## config.mk

```make
export PLATFORM = ihp-sg13g2
export DESIGN_NAME = lsu_align_flat
export DESIGN_NICKNAME = d
export VERILOG_FILES = /design/src/rtl/lsu_align_if.sv /design/src/rtl/lsu_align.sv /design/src/flat_wrapper.sv
export SDC_FILE = /design/constraint.sdc
export NUM_CORES = 1
export LEC_CHECK = 0
export ABC_AREA = 1
export ABC_CLOCK_PERIOD_IN_PS = 2200
export BUFFER_PORTS_ARGS = -buffer_cell sg13g2_buf_1
export CAP_MARGIN = 25
export CORE_ASPECT_RATIO = 0.5
export CORE_MARGIN = 18
export CORE_UTILIZATION = 49
export DETAILED_ROUTE_END_ITERATION = 16
export PLACE_DENSITY = 0.89
export SYNTH_ARGS = -nofsm -noshare
export SYNTH_HDL_FRONTEND = slang
export SYNTH_SLANG_ARGS = --single-unit
```

## constraint.sdc

```tcl
create_clock -name clk -period 2.2 [get_ports clk]
set_input_delay 0.44 -clock clk [delete_from_list [all_inputs] [get_ports clk]]
set_output_delay 0.44 -clock clk [all_outputs]
set_load 0.005 [all_outputs]
```

## src/rtl/lsu_align_if.sv

```systemverilog
// lsu_align_if: bundles the pipeline request/response handshake and the
// synchronous memory data port of the load/store unit.
//   master : pipeline/memory side (drives requests and read data)
//   slave  : lsu_align side (drives ready, memory controls, responses)
// Signals:
//   req_valid/req_ready/req_we/req_funct3/req_addr/req_wdata : request
//   addrD/renD/wenD/wdataD/MaskD/rdataD                      : memory port
//   resp_valid/resp_rdata/resp_err                           : response
interface lsu_align_if;
  logic        req_valid;
  logic        req_ready;
  logic        req_we;
  logic [2:0]  req_funct3;
  logic [31:0] req_addr;
  logic [31:0] req_wdata;
  logic [31:0] addrD;
  logic        renD;
  logic        wenD;
  logic [31:0] wdataD;
  logic [3:0]  MaskD;
  logic [31:0] rdataD;
  logic        resp_valid;
  logic [31:0] resp_rdata;
  logic        resp_err;

  modport master (
    output req_valid, req_we, req_funct3, req_addr, req_wdata, rdataD,
    input  req_ready, addrD, renD, wenD, wdataD, MaskD,
           resp_valid, resp_rdata, resp_err
  );

  modport slave (
    input  req_valid, req_we, req_funct3, req_addr, req_wdata, rdataD,
    output req_ready, addrD, renD, wenD, wdataD, MaskD,
           resp_valid, resp_rdata, resp_err
  );
endinterface

```

## src/rtl/lsu_align.sv

```systemverilog
// lsu_align: RV32I load/store alignment unit between the MEM stage and a
// word-wide synchronous memory with 1-cycle registered read.
// Ports:
//   clk   : clock
//   rst_n : synchronous active-low reset
//   bus   : lsu_align_if.slave (request handshake, memory port, response)
// Parameter:
//   MISALIGN_TRAP : 1 = misaligned access answered with resp_err,
//                   0 = low address bits forced to natural alignment.
//
// state     | meaning
// ----------+---------------------------------------------------------
// IDLE      | ready for a request; memory controls driven from req_*
// LOAD_WAIT | read issued, extract/extend rdataD into the response
// RESP      | one-cycle response pulse, then back to IDLE
module lsu_align #(
  parameter bit MISALIGN_TRAP = 1'b1
) (
  input logic        clk,
  input logic        rst_n,
  lsu_align_if.slave bus
);

  typedef enum logic [1:0] {IDLE, LOAD_WAIT, RESP} state_t;

  state_t      state, state_nxt;
  logic [2:0]  ld_f3, ld_f3_nxt;
  logic [1:0]  ld_off, ld_off_nxt;
  logic        err_q, err_nxt;
  logic [31:0] rdata_q, rdata_nxt;

  logic [1:0]  size;
  logic        legal;
  logic        misal;
  logic        req_err;
  logic [1:0]  off;
  logic [31:0] shifted;
  logic [31:0] ld_ext;

  logic        ready;
  logic        ren;
  logic        wen;
  logic [31:0] addr_o;
  logic [31:0] wdata_o;
  logic [3:0]  mask_o;

  // Request decode: legality, alignment and effective byte offset.
  always_comb begin
    size  = bus.req_funct3[1:0];
    if (bus.req_we)
      legal = !bus.req_funct3[2] && (size != 2'b11);
    else
      legal = (size != 2'b11) && !(bus.req_funct3[2] && size == 2'b10);
    misal   = (size == 2'b01 && bus.req_addr[0]) ||
              (size == 2'b10 && bus.req_addr[1:0] != 2'b00);
    req_err = !legal || (MISALIGN_TRAP && misal);
    // Halfword/word offsets are masked down; when trapping, a misaligned
    // request never reaches memory so the masking is harmless.
    case (size)
      2'b01:   off = {bus.req_addr[1], 1'b0};
      2'b10:   off = 2'b00;
      default: off = bus.req_addr[1:0];
    endcase
  end

  // Load extraction from the latched offset and funct3.
  always_comb begin
    shifted = bus.rdataD >> {ld_off, 3'b000};
    case (ld_f3)
      3'b000:  ld_ext = {{24{shifted[7]}}, shifted[7:0]};
      3'b100:  ld_ext = {24'h0, shifted[7:0]};
      3'b001:  ld_ext = {{16{shifted[15]}}, shifted[15:0]};
      3'b101:  ld_ext = {16'h0, shifted[15:0]};
      default: ld_ext = shifted;
    endcase
  end

  always_ff @(posedge clk) begin
    if (!rst_n) begin
      state   <= IDLE;
      ld_f3   <= 3'b000;
      ld_off  <= 2'b00;
      err_q   <= 1'b0;
      rdata_q <= 32'h0;
    end else begin
      state   <= state_nxt;
      ld_f3   <= ld_f3_nxt;
      ld_off  <= ld_off_nxt;
      err_q   <= err_nxt;
      rdata_q <= rdata_nxt;
    end
  end

  always_comb begin
    state_nxt  = state;
    ld_f3_nxt  = ld_f3;
    ld_off_nxt = ld_off;
    err_nxt    = 1'b0;
    rdata_nxt  = 32'h0;
    ready      = 1'b0;
    ren        = 1'b0;
    wen        = 1'b0;
    addr_o     = 32'h0;
    wdata_o    = 32'h0;
    mask_o     = 4'b0000;

    case (state)
      IDLE: begin
        ready = 1'b1;
        if (bus.req_valid) begin
          state_nxt = RESP;
          if (req_err) begin
            err_nxt = 1'b1;
          end else begin
            addr_o = {bus.req_addr[31:2], 2'b00};
            if (bus.req_we) begin
              wen = 1'b1;
              case (size)
                2'b00: begin
                  wdata_o = {4{bus.req_wdata[7:0]}};
                  mask_o  = 4'b0001 << off;
                end
                2'b01: begin
                  wdata_o = {2{bus.req_wdata[15:0]}};
                  mask_o  = off[1] ? 4'b1100 : 4'b0011;
                end
                default: begin
                  wdata_o = bus.req_wdata;
                  mask_o  = 4'b1111;
                end
              endcase
            end else begin
              ren        = 1'b1;
              ld_f3_nxt  = bus.req_funct3;
              ld_off_nxt = off;
              state_nxt  = LOAD_WAIT;
            end
          end
        end
      end
      LOAD_WAIT: begin
        rdata_nxt = ld_ext;
        state_nxt = RESP;
      end
      RESP: begin
        state_nxt = IDLE;
      end
      default: begin
        state_nxt = IDLE;
      end
    endcase

    // Keep the memory quiet while reset is asserted, whatever the state.
    if (!rst_n) begin
      ren     = 1'b0;
      wen     = 1'b0;
      addr_o  = 32'h0;
      wdata_o = 32'h0;
      mask_o  = 4'b0000;
    end
  end

  assign bus.req_ready  = ready;
  assign bus.renD       = ren;
  assign bus.wenD       = wen;
  assign bus.addrD      = addr_o;
  assign bus.wdataD     = wdata_o;
  assign bus.MaskD      = mask_o;
  // err_q/rdata_q are only ever loaded on the transition into RESP and
  // cleared on the way out, so they read as 0 outside the response pulse.
  assign bus.resp_valid = (state == RESP);
  assign bus.resp_err   = err_q;
  assign bus.resp_rdata = rdata_q;

endmodule
```

## src/flat_wrapper.sv

```systemverilog
// flat-port wrapper written by rule: the top's interface ports become plain ports
module lsu_align_flat 
#(
  parameter bit MISALIGN_TRAP = 1'b1
)
  (clk, rst_n, bus_req_valid, bus_req_we, bus_req_funct3, bus_req_addr, bus_req_wdata, bus_rdataD, bus_req_ready, bus_addrD, bus_renD, bus_wenD, bus_wdataD, bus_MaskD, bus_resp_valid, bus_resp_rdata, bus_resp_err);
  lsu_align_if bus_i ();
  input logic clk;
  input logic rst_n;
  input wire logic [$bits(bus_i.req_valid)-1:0] bus_req_valid;
  input wire logic [$bits(bus_i.req_we)-1:0] bus_req_we;
  input wire logic [$bits(bus_i.req_funct3)-1:0] bus_req_funct3;
  input wire logic [$bits(bus_i.req_addr)-1:0] bus_req_addr;
  input wire logic [$bits(bus_i.req_wdata)-1:0] bus_req_wdata;
  input wire logic [$bits(bus_i.rdataD)-1:0] bus_rdataD;
  output wire logic [$bits(bus_i.req_ready)-1:0] bus_req_ready;
  output wire logic [$bits(bus_i.addrD)-1:0] bus_addrD;
  output wire logic [$bits(bus_i.renD)-1:0] bus_renD;
  output wire logic [$bits(bus_i.wenD)-1:0] bus_wenD;
  output wire logic [$bits(bus_i.wdataD)-1:0] bus_wdataD;
  output wire logic [$bits(bus_i.MaskD)-1:0] bus_MaskD;
  output wire logic [$bits(bus_i.resp_valid)-1:0] bus_resp_valid;
  output wire logic [$bits(bus_i.resp_rdata)-1:0] bus_resp_rdata;
  output wire logic [$bits(bus_i.resp_err)-1:0] bus_resp_err;
  assign bus_i.req_valid = bus_req_valid;
  assign bus_i.req_we = bus_req_we;
  assign bus_i.req_funct3 = bus_req_funct3;
  assign bus_i.req_addr = bus_req_addr;
  assign bus_i.req_wdata = bus_req_wdata;
  assign bus_i.rdataD = bus_rdataD;
  assign bus_req_ready = bus_i.req_ready;
  assign bus_addrD = bus_i.addrD;
  assign bus_renD = bus_i.renD;
  assign bus_wenD = bus_i.wenD;
  assign bus_wdataD = bus_i.wdataD;
  assign bus_MaskD = bus_i.MaskD;
  assign bus_resp_valid = bus_i.resp_valid;
  assign bus_resp_rdata = bus_i.resp_rdata;
  assign bus_resp_err = bus_i.resp_err;
  lsu_align #(.MISALIGN_TRAP(MISALIGN_TRAP)) u_core (.clk(clk), .rst_n(rst_n), .bus(bus_i));
endmodule
```

=== After elaboration in Yosys (flattened, before gate mapping) ===
Index checks and enable logic that the tools add are counted.

* Add/sub/neg operators: 0
* $mul: 0
* Divide/modulo/power cells: 0
* Magnitude comparators: 0
* Equal/unequal tests: 9
* Shifts and indexed selects: 2
* Muxes and demuxes: 36
* Bitwise logic cells: 2
* Reductions and logical operators: 17

{| class="wikitable"
|+ Operator list
! cell !! count
|-
| 32-bit 2-to-1 mux || 9
|-
| 32-bit one-hot mux with 4 select lines || 1
|-
| 32-bit one-hot mux with 2 select lines || 1
|-
| 32-bit by 5-bit >> shifter with 32-bit output || 1
|-
| 4-bit 2-to-1 mux || 6
|-
| 1-bit 2-to-1 mux || 13
|-
| 2-bit one-hot mux with 2 select lines || 2
|-
| 4-bit one-hot mux with 2 select lines || 1
|-
| 3-bit == test (second input constant) || 2
|-
| 2-bit 2-to-1 mux || 3
|-
| 1-bit logical AND || 5
|-
| 2-bit by 1-bit == test with 1-bit output (second input constant) || 2
|-
| 2-bit == test (second input constant) || 2
|-
| 2-bit zero test || 2
|-
| 2-bit != test (second input constant) || 2
|-
| 4-bit AND reduction || 1
|-
| 1-bit by 2-bit left shift with 4-bit output (first input constant) || 1
|-
| 3-bit by 1-bit == test with 1-bit output (second input constant) || 1
|-
| 1-bit zero test || 3
|-
| 3-bit zero test || 1
|-
| 3-bit AND reduction || 1
|-
| 1-bit logical OR || 2
|-
| 1-bit inverter || 2
|-
| 2-bit AND reduction || 1
|-
| 2-bit nonzero test || 1
|}

* Bits in registers: 40
* Bits in latches: 0
* Bits in writable memories: 0
* ROM bits: 0
* Input port bits: 103
* Output and inout bits: 105
* Word-level logic and storage cells: 71
* Memories kept: 0

=== Depth between registers and ports, before layout ===
Gate-level depths: netlist (run 1).

* Word-level depth: 11
* Depth in mapped cells: 10
* Gate-level depth less buffers: 8

=== Least setup slack after synthesis (run 1) ===
OpenSTA, ideal clock, no wires.

* Path type: input to output
* Start point: input port bus_req_funct3[0]
* End point: output port bus_wdataD[10]
* Arrival: 1138 ps
* Data required time: 1760 ps
* Path slack: 622 ps
* Cell stages on the path: 8
* Buffers on the path: 3
* Cells stage by stage: buf_4 xnor2_1 nor2_1 nor2_2 nand3_1 buf_2 buf_4 nor2_1

* Word-level cells in the longest chain between the ends: 11
* Elaborated cells on any way between the ends: 20
* Those cells by class: eq/ne (3); mux (7); reduce/logical (10)

{| class="wikitable"
|+ Ends and longest elaborated chain
! item !! RTL line !! source
|-
| start, declared || flat_wrapper.sv:12 || <nowiki>input wire logic [$bits(bus_i.req_funct3)-1:0] bus_req_funct3;</nowiki>
|-
| 2-bit == test || lsu_align.sv:53, lsu_align.sv:55 ||
|-
| 1-bit logical AND || lsu_align.sv:53 || <nowiki>legal = (size != 2'b11) && !(bus.req_funct3[2] && size == 2'b10);</nowiki>
|-
| 1-bit zero test || lsu_align.sv:53 ||
|-
| 1-bit logical AND || lsu_align.sv:53 ||
|-
| 1-bit 2-to-1 mux || lsu_align.sv:50 || <nowiki>if (bus.req_we)</nowiki>
|-
| 1-bit zero test || lsu_align.sv:56 || <nowiki>req_err = !legal || (MISALIGN_TRAP && misal);</nowiki>
|-
| 1-bit logical OR || lsu_align.sv:56 ||
|-
| 32-bit 2-to-1 mux (*) || lsu_align.sv:112 || <nowiki>if (req_err) begin</nowiki>
|-
| 32-bit 2-to-1 mux (*) || lsu_align.sv:110 || <nowiki>if (bus.req_valid) begin</nowiki>
|-
| 32-bit 2-to-1 mux (*) || lsu_align.sv:107 || <nowiki>case (state)</nowiki>
|-
| 32-bit 2-to-1 mux (*) || lsu_align.sv:154 || <nowiki>if (!rst_n) begin</nowiki>
|-
| end, declared || flat_wrapper.sv:20 || <nowiki>output wire logic [$bits(bus_i.wdataD)-1:0] bus_wdataD;</nowiki>
|}

Mark *: on every way between the ends. The rest lies on a longest branch, timed or not.

=== Final worst setup path (run 1) ===
* Start point: input port bus_req_funct3[1]
* End point: output port bus_wdataD[2]

* Word-level cells in the longest chain between the ends: 11
* Elaborated cells on any way between the ends: 17
* Those cells by class: eq/ne (3); mux (5); reduce/logical (9)

{| class="wikitable"
|+ Ends and longest elaborated chain
! item !! RTL line
|-
| 2-bit == test || lsu_align.sv:53, lsu_align.sv:55
|-
| 1-bit logical AND || lsu_align.sv:53
|-
| 1-bit zero test || lsu_align.sv:53
|-
| 1-bit logical AND || lsu_align.sv:53
|-
| 1-bit 2-to-1 mux || lsu_align.sv:50
|-
| 1-bit zero test || lsu_align.sv:56
|-
| 1-bit logical OR (*) || lsu_align.sv:56
|-
| 32-bit 2-to-1 mux (*) || lsu_align.sv:112
|-
| 32-bit 2-to-1 mux (*) || lsu_align.sv:110
|-
| 32-bit 2-to-1 mux (*) || lsu_align.sv:107
|-
| 32-bit 2-to-1 mux (*) || lsu_align.sv:154
|}

Marked as above.

==> results of run 1 <==
-- synth_stat cells, drive strengths merged --
cell	n	area (sq um)
a221oi	8	116
nor2b	18	167
nand2b	14	127
inv	29	160
a21oi	47	426
nand4	2	21.8
tiehi	1	7.26
nor2	95	697
tielo	1	7.26
buf	32	270
xnor2	1	14.5
dfrbpq	40	1960
o21ai	16	145
xor2	1	14.5
nand2	45	330
mux2	13	236
nand3	13	118
nor3	2	18.1
and3	30	381
-- cell usage in the layout (no fill, tap or decap), types with 13 or more instances in the layout --
cell type  instances
a21oi_1           47
and3_1            30
buf_1            248
dfrbpq_1          40
inv_1             28
mux2_1            13
nand2_1           44
nand2b_1          14
nand3_1           13
nor2_1            93
nor2b_1           17
o21ai_1           16
tiehi             40
-- cell families after synthesis --
family          after synthesis  share of synthesized area
compound gates               71                      0.132
xor+xnor                      2                    0.00557
buf+inv                      61                     0.0824
flops                        40                      0.376
mux                          13                     0.0452
other cells                   2                    0.00278
simple gates                219                      0.357
-- layout make-up --
type | instances | share of cell area
multi-input cells | 305 | 0.387
flip-flops and latches | 40 | 0.270
tie cells | 42 | 0.0420
inverters | 29 | 0.0220
clock buffers | 9 | 0.0292
repair buffers | 249 | 0.250
-- critical path, cell delays in order --
cell and delay [ps]:
buf_1 120, inv_1 150, a21oi_1 110, nor2_2 100, nand3_1 140, buf_4 130, buf_1 140, nor2_1 90
buf_1 100
-- flip-flops by register name, summed over array words and instances, names as in the netlist --
name and cells:
u_core.bus.resp_rdata 32, u_core.ld_f3 3, u_core.ld_off 2, u_core.state 2, u_core.bus.resp_err 1
-- path summary, 6_finish.rpt --
check / from / end / slack [ps] / cells after the start
worst max register to register: u_core.ld_off[0] / u_core.bus.resp_rdata[21] / 770 / 8
worst min register to register: u_core.state[1] / u_core.state[1] / 350 / 3
worst min-delay path: u_core.state[1] / u_core.state[1] / 350 / 3
worst max-delay path: bus_req_funct3[1] / bus_wdataD[2] / 250 / 9
-- per-layer routing --
metal / share of wire / track usage / up-vias
Metal5: 0 / 0 / -
Metal4: 0.015 / 0 / 0
Metal3: 0.41 / 0.136 / 51
Metal2: 0.58 / 0.258 / 1427
Metal1: - / - / 1850
-- power breakdown --
part           switching, mW  internal, mW  total [mW]
registers            0.00308          1.00        1.00
clock network          0.171         0.299       0.471
logic                  0.165         0.114       0.279
total                  0.339          1.42        1.76
==> flow_results.org, run 1 <==
** Run status
- Run status :: finished clean

** Clocking
- CTS placed an instance of buf_8 at the clock tree root.
- H-tree levels :: 3
- Clk buf depth :: 2
- CTS-repair resized insts :: 0
- CTS tree :: done
- For the worst-skew pair, the clock arrives at the later sink with an insertion delay of 170 ps.
- Clock transition time at the flip-flop clock pins of the worst setup and hold paths :: 30 ps
- Setup bufs post-CTS :: 0
- The clock drives 40 sinks.
- Buffers inserted during clock tree synthesis total 9.
- Hold buffer count at CTS :: 0

** Die
- The floorplan step set the die height to 109 um.
- Standard-cell rows :: 19
- The die covers 19800 sq um.
- Number of top-level design ports :: 208
- Total number of tap cells :: 0
- DIE WIDTH :: 182 um
- The region available for standard cell placement spans 10400 sq um.
- Starting density of the core :: 0.499

** Placement
- Post-placement worst setup slack :: 268 ps
- Routability-driven placement finished with a final weighted congestion of 0.621.
- In this run the tool buffered the top-level ports with 205 buffer cells.
- In this run, placement finished with an instance count of 665.
- Summed over all nets, the half-perimeter wirelength after detailed placement is 12.4 mm.
- Instance area at placement :: 7050 sq um

** Global route
- Number of antenna violations at the first check in global routing :: 0
- In the global route stage, overall resource usage came out at 0.0946.
- GRT overflow :: 0
- The first global-routing pass estimated 21.9 mm of wire.
- Maximum number of pins on one net before global-route repair :: 9
- Number of global-route vias before repair :: 3381

** Routing
- Wire length on Metal3 :: 5.79 mm
- Average wire length per cell after detail routing :: 21.0 um
- Wire length on Metal4 :: 212 um
- Detailed Route WL :: 14.1 mm
- 1st-iter DRT viols :: 153
- Total via count in the routed design :: 3328
- Antenna violation net count after detailed routing :: 0
- Post-route DRC :: 0
- Vias per std cell :: 4.94
- Metal2 wire length :: 8.14 mm
- Number of detailed-route iterations in the first pass :: 4

** Worst hold path
- The path class of the tightest hold or removal check is flip-flop to flip-flop.

** Layout
- Filler cells :: 558
- At the end of the flow the core is filled with cells to 0.695.
- The area growth from synthesis to layout is 39.2%.
- In the final layout, the multi-input gates occupy 2810 sq um.
- The final layout contains 779 nets.
- Share of layout cells above drive strength 1 :: 0.0223
- The count of cells in the finished layout, fillers not included, comes to 674.
- After routing the design area is 7260 sq um.
- Area of all sequential standard cells :: 1960 sq um
- Number of antenna repair diodes :: 0

** STA
- Across the routed clock network, the largest skew measured is 3.26 ps.
- The number of max-fanout violations in the final report was 0.
- Timing would allow up to 513 MHz.
- Across all setup checks in the final design, the least slack found is 252 ps.
- The routed design could run at a clock period as short as 1950 ps.
- Setup repair after global routing left no endpoint under its margin.
- Final sum of negative setup slack :: 0 ps
- Hold slack final :: 348 ps
- At the pin with the least slew margin, the transition time is 279 ps.
- Period Utilization, post-route :: 0.885
- Max-Slew Margin vs Limit :: 0.889
- Final Hold Vio Count :: 0
- Count of final max-slew check failures :: 0
- Number of setup violations in the final report :: 0

** Critical path
- WP data required :: 1760 ps
- The worst setup path is captured at a primary output.
- Critical path data arrival time :: 1510 ps
- Element type at the critical path start :: input pin
- Of all nets on the critical path, the largest fanout is 8.
- The worst setup path is of the input pin to primary output kind.

** Logic synthesis
- After synthesis, the netlist uses 25 different library cells.
- Average size of a mapped cell :: 12.8 sq um
- Synthesis handed over a netlist of 408 instances.
- Portion of the post-synthesis area used by sequential elements :: 0.376
- For this run, the number of Yosys warnings is 1.
- Counting flops and latches in the post-synthesis netlist gives 40.
- In this run the cell area of the synthesized design comes to 5220 sq um.

** Power and ir drop
- Standby leakage power :: 227 nW
- The completed layout was analyzed and its total power is 1.76 mW.
- IR analysis of the VDD net gives a maximum drop of 4.05 mV.
- Power per unit of standard cell area :: 242 nW/um^2

** Job
- Number of max-cap violations :: 0
Power figures use the tool's default switching activity.
==> inputs of run 2 (changes only) <==
- CELL_PAD_IN_SITES_DETAIL_PLACEMENT: unset -> 0
- CELL_PAD_IN_SITES_GLOBAL_PLACEMENT: unset -> 1
- CORE_UTILIZATION: 49 -> 34
- PLACE_DENSITY: 0.89 -> 0.88
==> run 2 against run 1 <==
- worst hold slack lost 6.0 ps
- flip-flop and latch count is the same
- critical path depth is the same
- fmax is 4.4% higher
- final area is 0.15% higher
- sequential share of layout area hardly changed
- utilization down 19 points
- setup slack improved by 82 ps
- clock-buffer cell count is the same
- first-iteration DRC count down 23%
- critical endpoint is now bus_wdataD[5]
==> flow_results.org, run 2 (synthesis results as in run 1) <==
** Global route
- Number of global-route vias before repair :: 3468 (was 3381)
- The remaining global-route overflow is 0 (unchanged).
- The number of antenna violations at the first check in global routing came to 0 (unchanged).
- Maximum number of pins on one net before global-route repair :: 9 (unchanged)
- The combined global-route utilization of all metal layers is 0.0771 (was 0.0946).
- The wire length of the first global-routing pass came to 23.1 mm (was 21.9 mm).

** STA
- Setup repair after global routing missed its margin :: false (unchanged)
- The highest clock rate came to 536 MHz (was 513 MHz).
- Final sum of negative setup slack :: 0 ps (unchanged)
- The worst-case setup margin in the final layout was 334 ps (was 252 ps).
- Max-fanout violation count :: 0 (unchanged)
- Final Hold Vio Count :: 0 (unchanged)
- The final worst-path cycle share is 0.848 (was 0.885).
- The post-route minimum period came to 1870 ps (was 1950 ps).
- The count of final setup violators came to 0 (unchanged).
- The actual slew at the worst max-slew pin came to 206 ps (was 279 ps).
- Worst Skew :: 3.16 ps (was 3.26 ps)
- The relative max-transition margin came to 0.918 (was 0.889).
- The final hold slack was 342 ps (was 348 ps).
- The final-report max-slew violation count came to 0 (unchanged).

** Clocking
- The clock transition at the registers of the reported paths was 30 ps (about the same).
- Hold buffer count at CTS :: 0 (unchanged)
- The H-tree depth reported by CTS is 3 (unchanged).
- The number of setup buffers added after CTS is 0 (unchanged).
- The CTS root buffer is buf_8 (unchanged).
- Clock insertion delay at the later pin of the skew report :: 170 ps (about the same)
- CTS tree :: done (unchanged)
- Number of buffers added by the clock tree synthesis step :: 9 (unchanged)
- Clk buf depth :: 2 (unchanged)
- Total number of clock tree sinks :: 40 (unchanged)
- CTS-repair resized insts :: 0 (unchanged)

** Die
- The chip width came to 211 um (was 182 um).
- Total number of tap cells :: 0 (unchanged)
- Vert. Die Dim :: 124 um (was 109 um)
- The I/O pin count is 208 (unchanged).
- The initial core utilization came to 0.359 (was 0.499).
- Core region area :: 14500 sq um (was 10400 sq um)
- The die area came to 26100 sq um (was 19800 sq um).
- Standard-cell rows :: 22 (was 19)

** Routing
- The number of nets with antenna violations after routing came to 0 (unchanged).
- The number of remaining DRC errors was 0 (unchanged).
- Average wire length per cell after detail routing :: 22.4 um (was 21.0 um)
- The length of the first detailed-routing pass in iterations came to 4 (unchanged).
- The average vias per placed instance is 4.88 (was 4.94).
- The routed via count was 3297 (was 3328).
- 1st-iter DRT viols :: 118 (was 153)
- The final wirelength came to 15.2 mm (was 14.1 mm).

** Critical path
- The type of destination of the critical path is a primary output (unchanged).
- Critical-path maximum fanout :: 8 (unchanged)
- Critical setup path kind :: input pin to primary output (unchanged)
- Critical path data arrival time :: 1430 ps (was 1510 ps)
- Element type at the critical path start :: input pin (unchanged)
- WP data required :: 1760 ps (about the same)

** Power and ir drop
- Power per unit of standard cell area :: 243 nW/um^2 (was 242 nW/um^2)
- The internal power summed over all cells came to 1.42 mW (about the same).
- The leakage power of the design came to 473 nW (was 227 nW).
- The total net switching power came to 349 uW (was 339 uW).
- The combinational cell fraction of total power is 0.157 (was 0.159).
- The switching share of power is 0.198 (was 0.193).
- The part of the total power dissipated in the clock network was 0.273 (was 0.268).
- The register share of total power is 0.570 (was 0.573).
- The maximum vdd drop is 2.71 mV (was 4.05 mV).

** Placement
- The worst setup slack before clock tree synthesis came to 328 ps (was 268 ps).
- The placer congestion estimate came to 0.583 (was 0.621).
- The half-perimeter wire length of the detailed placement result is 13.1 mm (was 12.4 mm).
- The number of port buffers came to 205 (unchanged).

** Layout
- The leading cell type in the layout, fill and taps excluded is buf_1 (unchanged).
- The share of cells above drive strength 1 came to 0.0237 (was 0.0223).
- The number of flip-flops under the largest register name came to 32 (unchanged).
- Commonest cells after routing, fill and taps aside :: buf_1, nor2_1, a21oi_1 (unchanged)
- The number of inserted diodes was 0 (unchanged).
- Total Nets Final :: 781 (was 779)
- Utilization after layout :: 0.501 (was 0.695)
- The synthesis-to-layout area growth came to 39.4% (was 39.2%).

** Job
- Number of max-cap violations :: 0 (unchanged)

** Worst hold path
- Worst hold-check path type :: flip-flop to flip-flop (unchanged)

** Run status
- Run status :: finished clean (unchanged)
run 2: worst paths after layout:
| kind | start | end | slack (ps) | cells after the start |
|---|---|---|---|---|
| max | bus_req_funct3[1] | bus_wdataD[5] | 330 | 9 |
| max reg2reg | u_core.ld_off[0] | u_core.bus.resp_rdata[19] | 850 | 7 |
| min reg2reg | u_core.state[0] | u_core.bus.resp_rdata[7] | 340 | 2 |
| min | u_core.state[0] | u_core.bus.resp_rdata[7] | 340 | 2 |
run 2: layout make-up:
type | instances | area [sq um]
multi-input cells | 305 | 2810
flip-flops and latches | 40 | 1960
clock buffers | 9 | 212
tie cells | 42 | 305
repair buffers | 251 | 1830
inverters | 29 | 160
fillers | 932 | 7260
run 2: per-stage QoR:
| step | std cells | total power [mW] | area (sq um) |
|---|---|---|---|
| floorplan | 448 | 1.18 | 5510 |
| global placement | 667 | 1.29 | 7060 |
| detailed placement | 667 | 1.29 | 7060 |
| CTS | 676 | 1.78 | 7270 |
| global route | 676 | 1.85 | 7270 |
| finish | 676 | 1.77 | 7270 |
run 2: per-layer routing:
layer / up-vias / wire length, um / track usage
Metal3: 28 / 6300 / 0.118
Metal5: - / 0 / 0
Metal2: 1417 / 8770 / 0.200
Metal1: 1852 / - / -
Metal4: 0 / 93 / 0
run 2: worst max-delay path, cell delays in order:
cell     delay (ps)
buf_1           120
xnor2_1         130
nor2_1           60
nor2_2          100
nand3_1          80
buf_1           160
buf_1           160
nor2_1           80
buf_1            90
run 2: power groups by stage:
stage               Clock (mW)  Sequential (mW)  Combinational (mW)
detailed placement           0             1.01               0.276
finish                   0.482             1.01               0.278
floorplan                    0             1.01               0.171
global route             0.522             1.01               0.318
CTS                      0.495             1.01               0.278
global placement             0             1.01               0.274
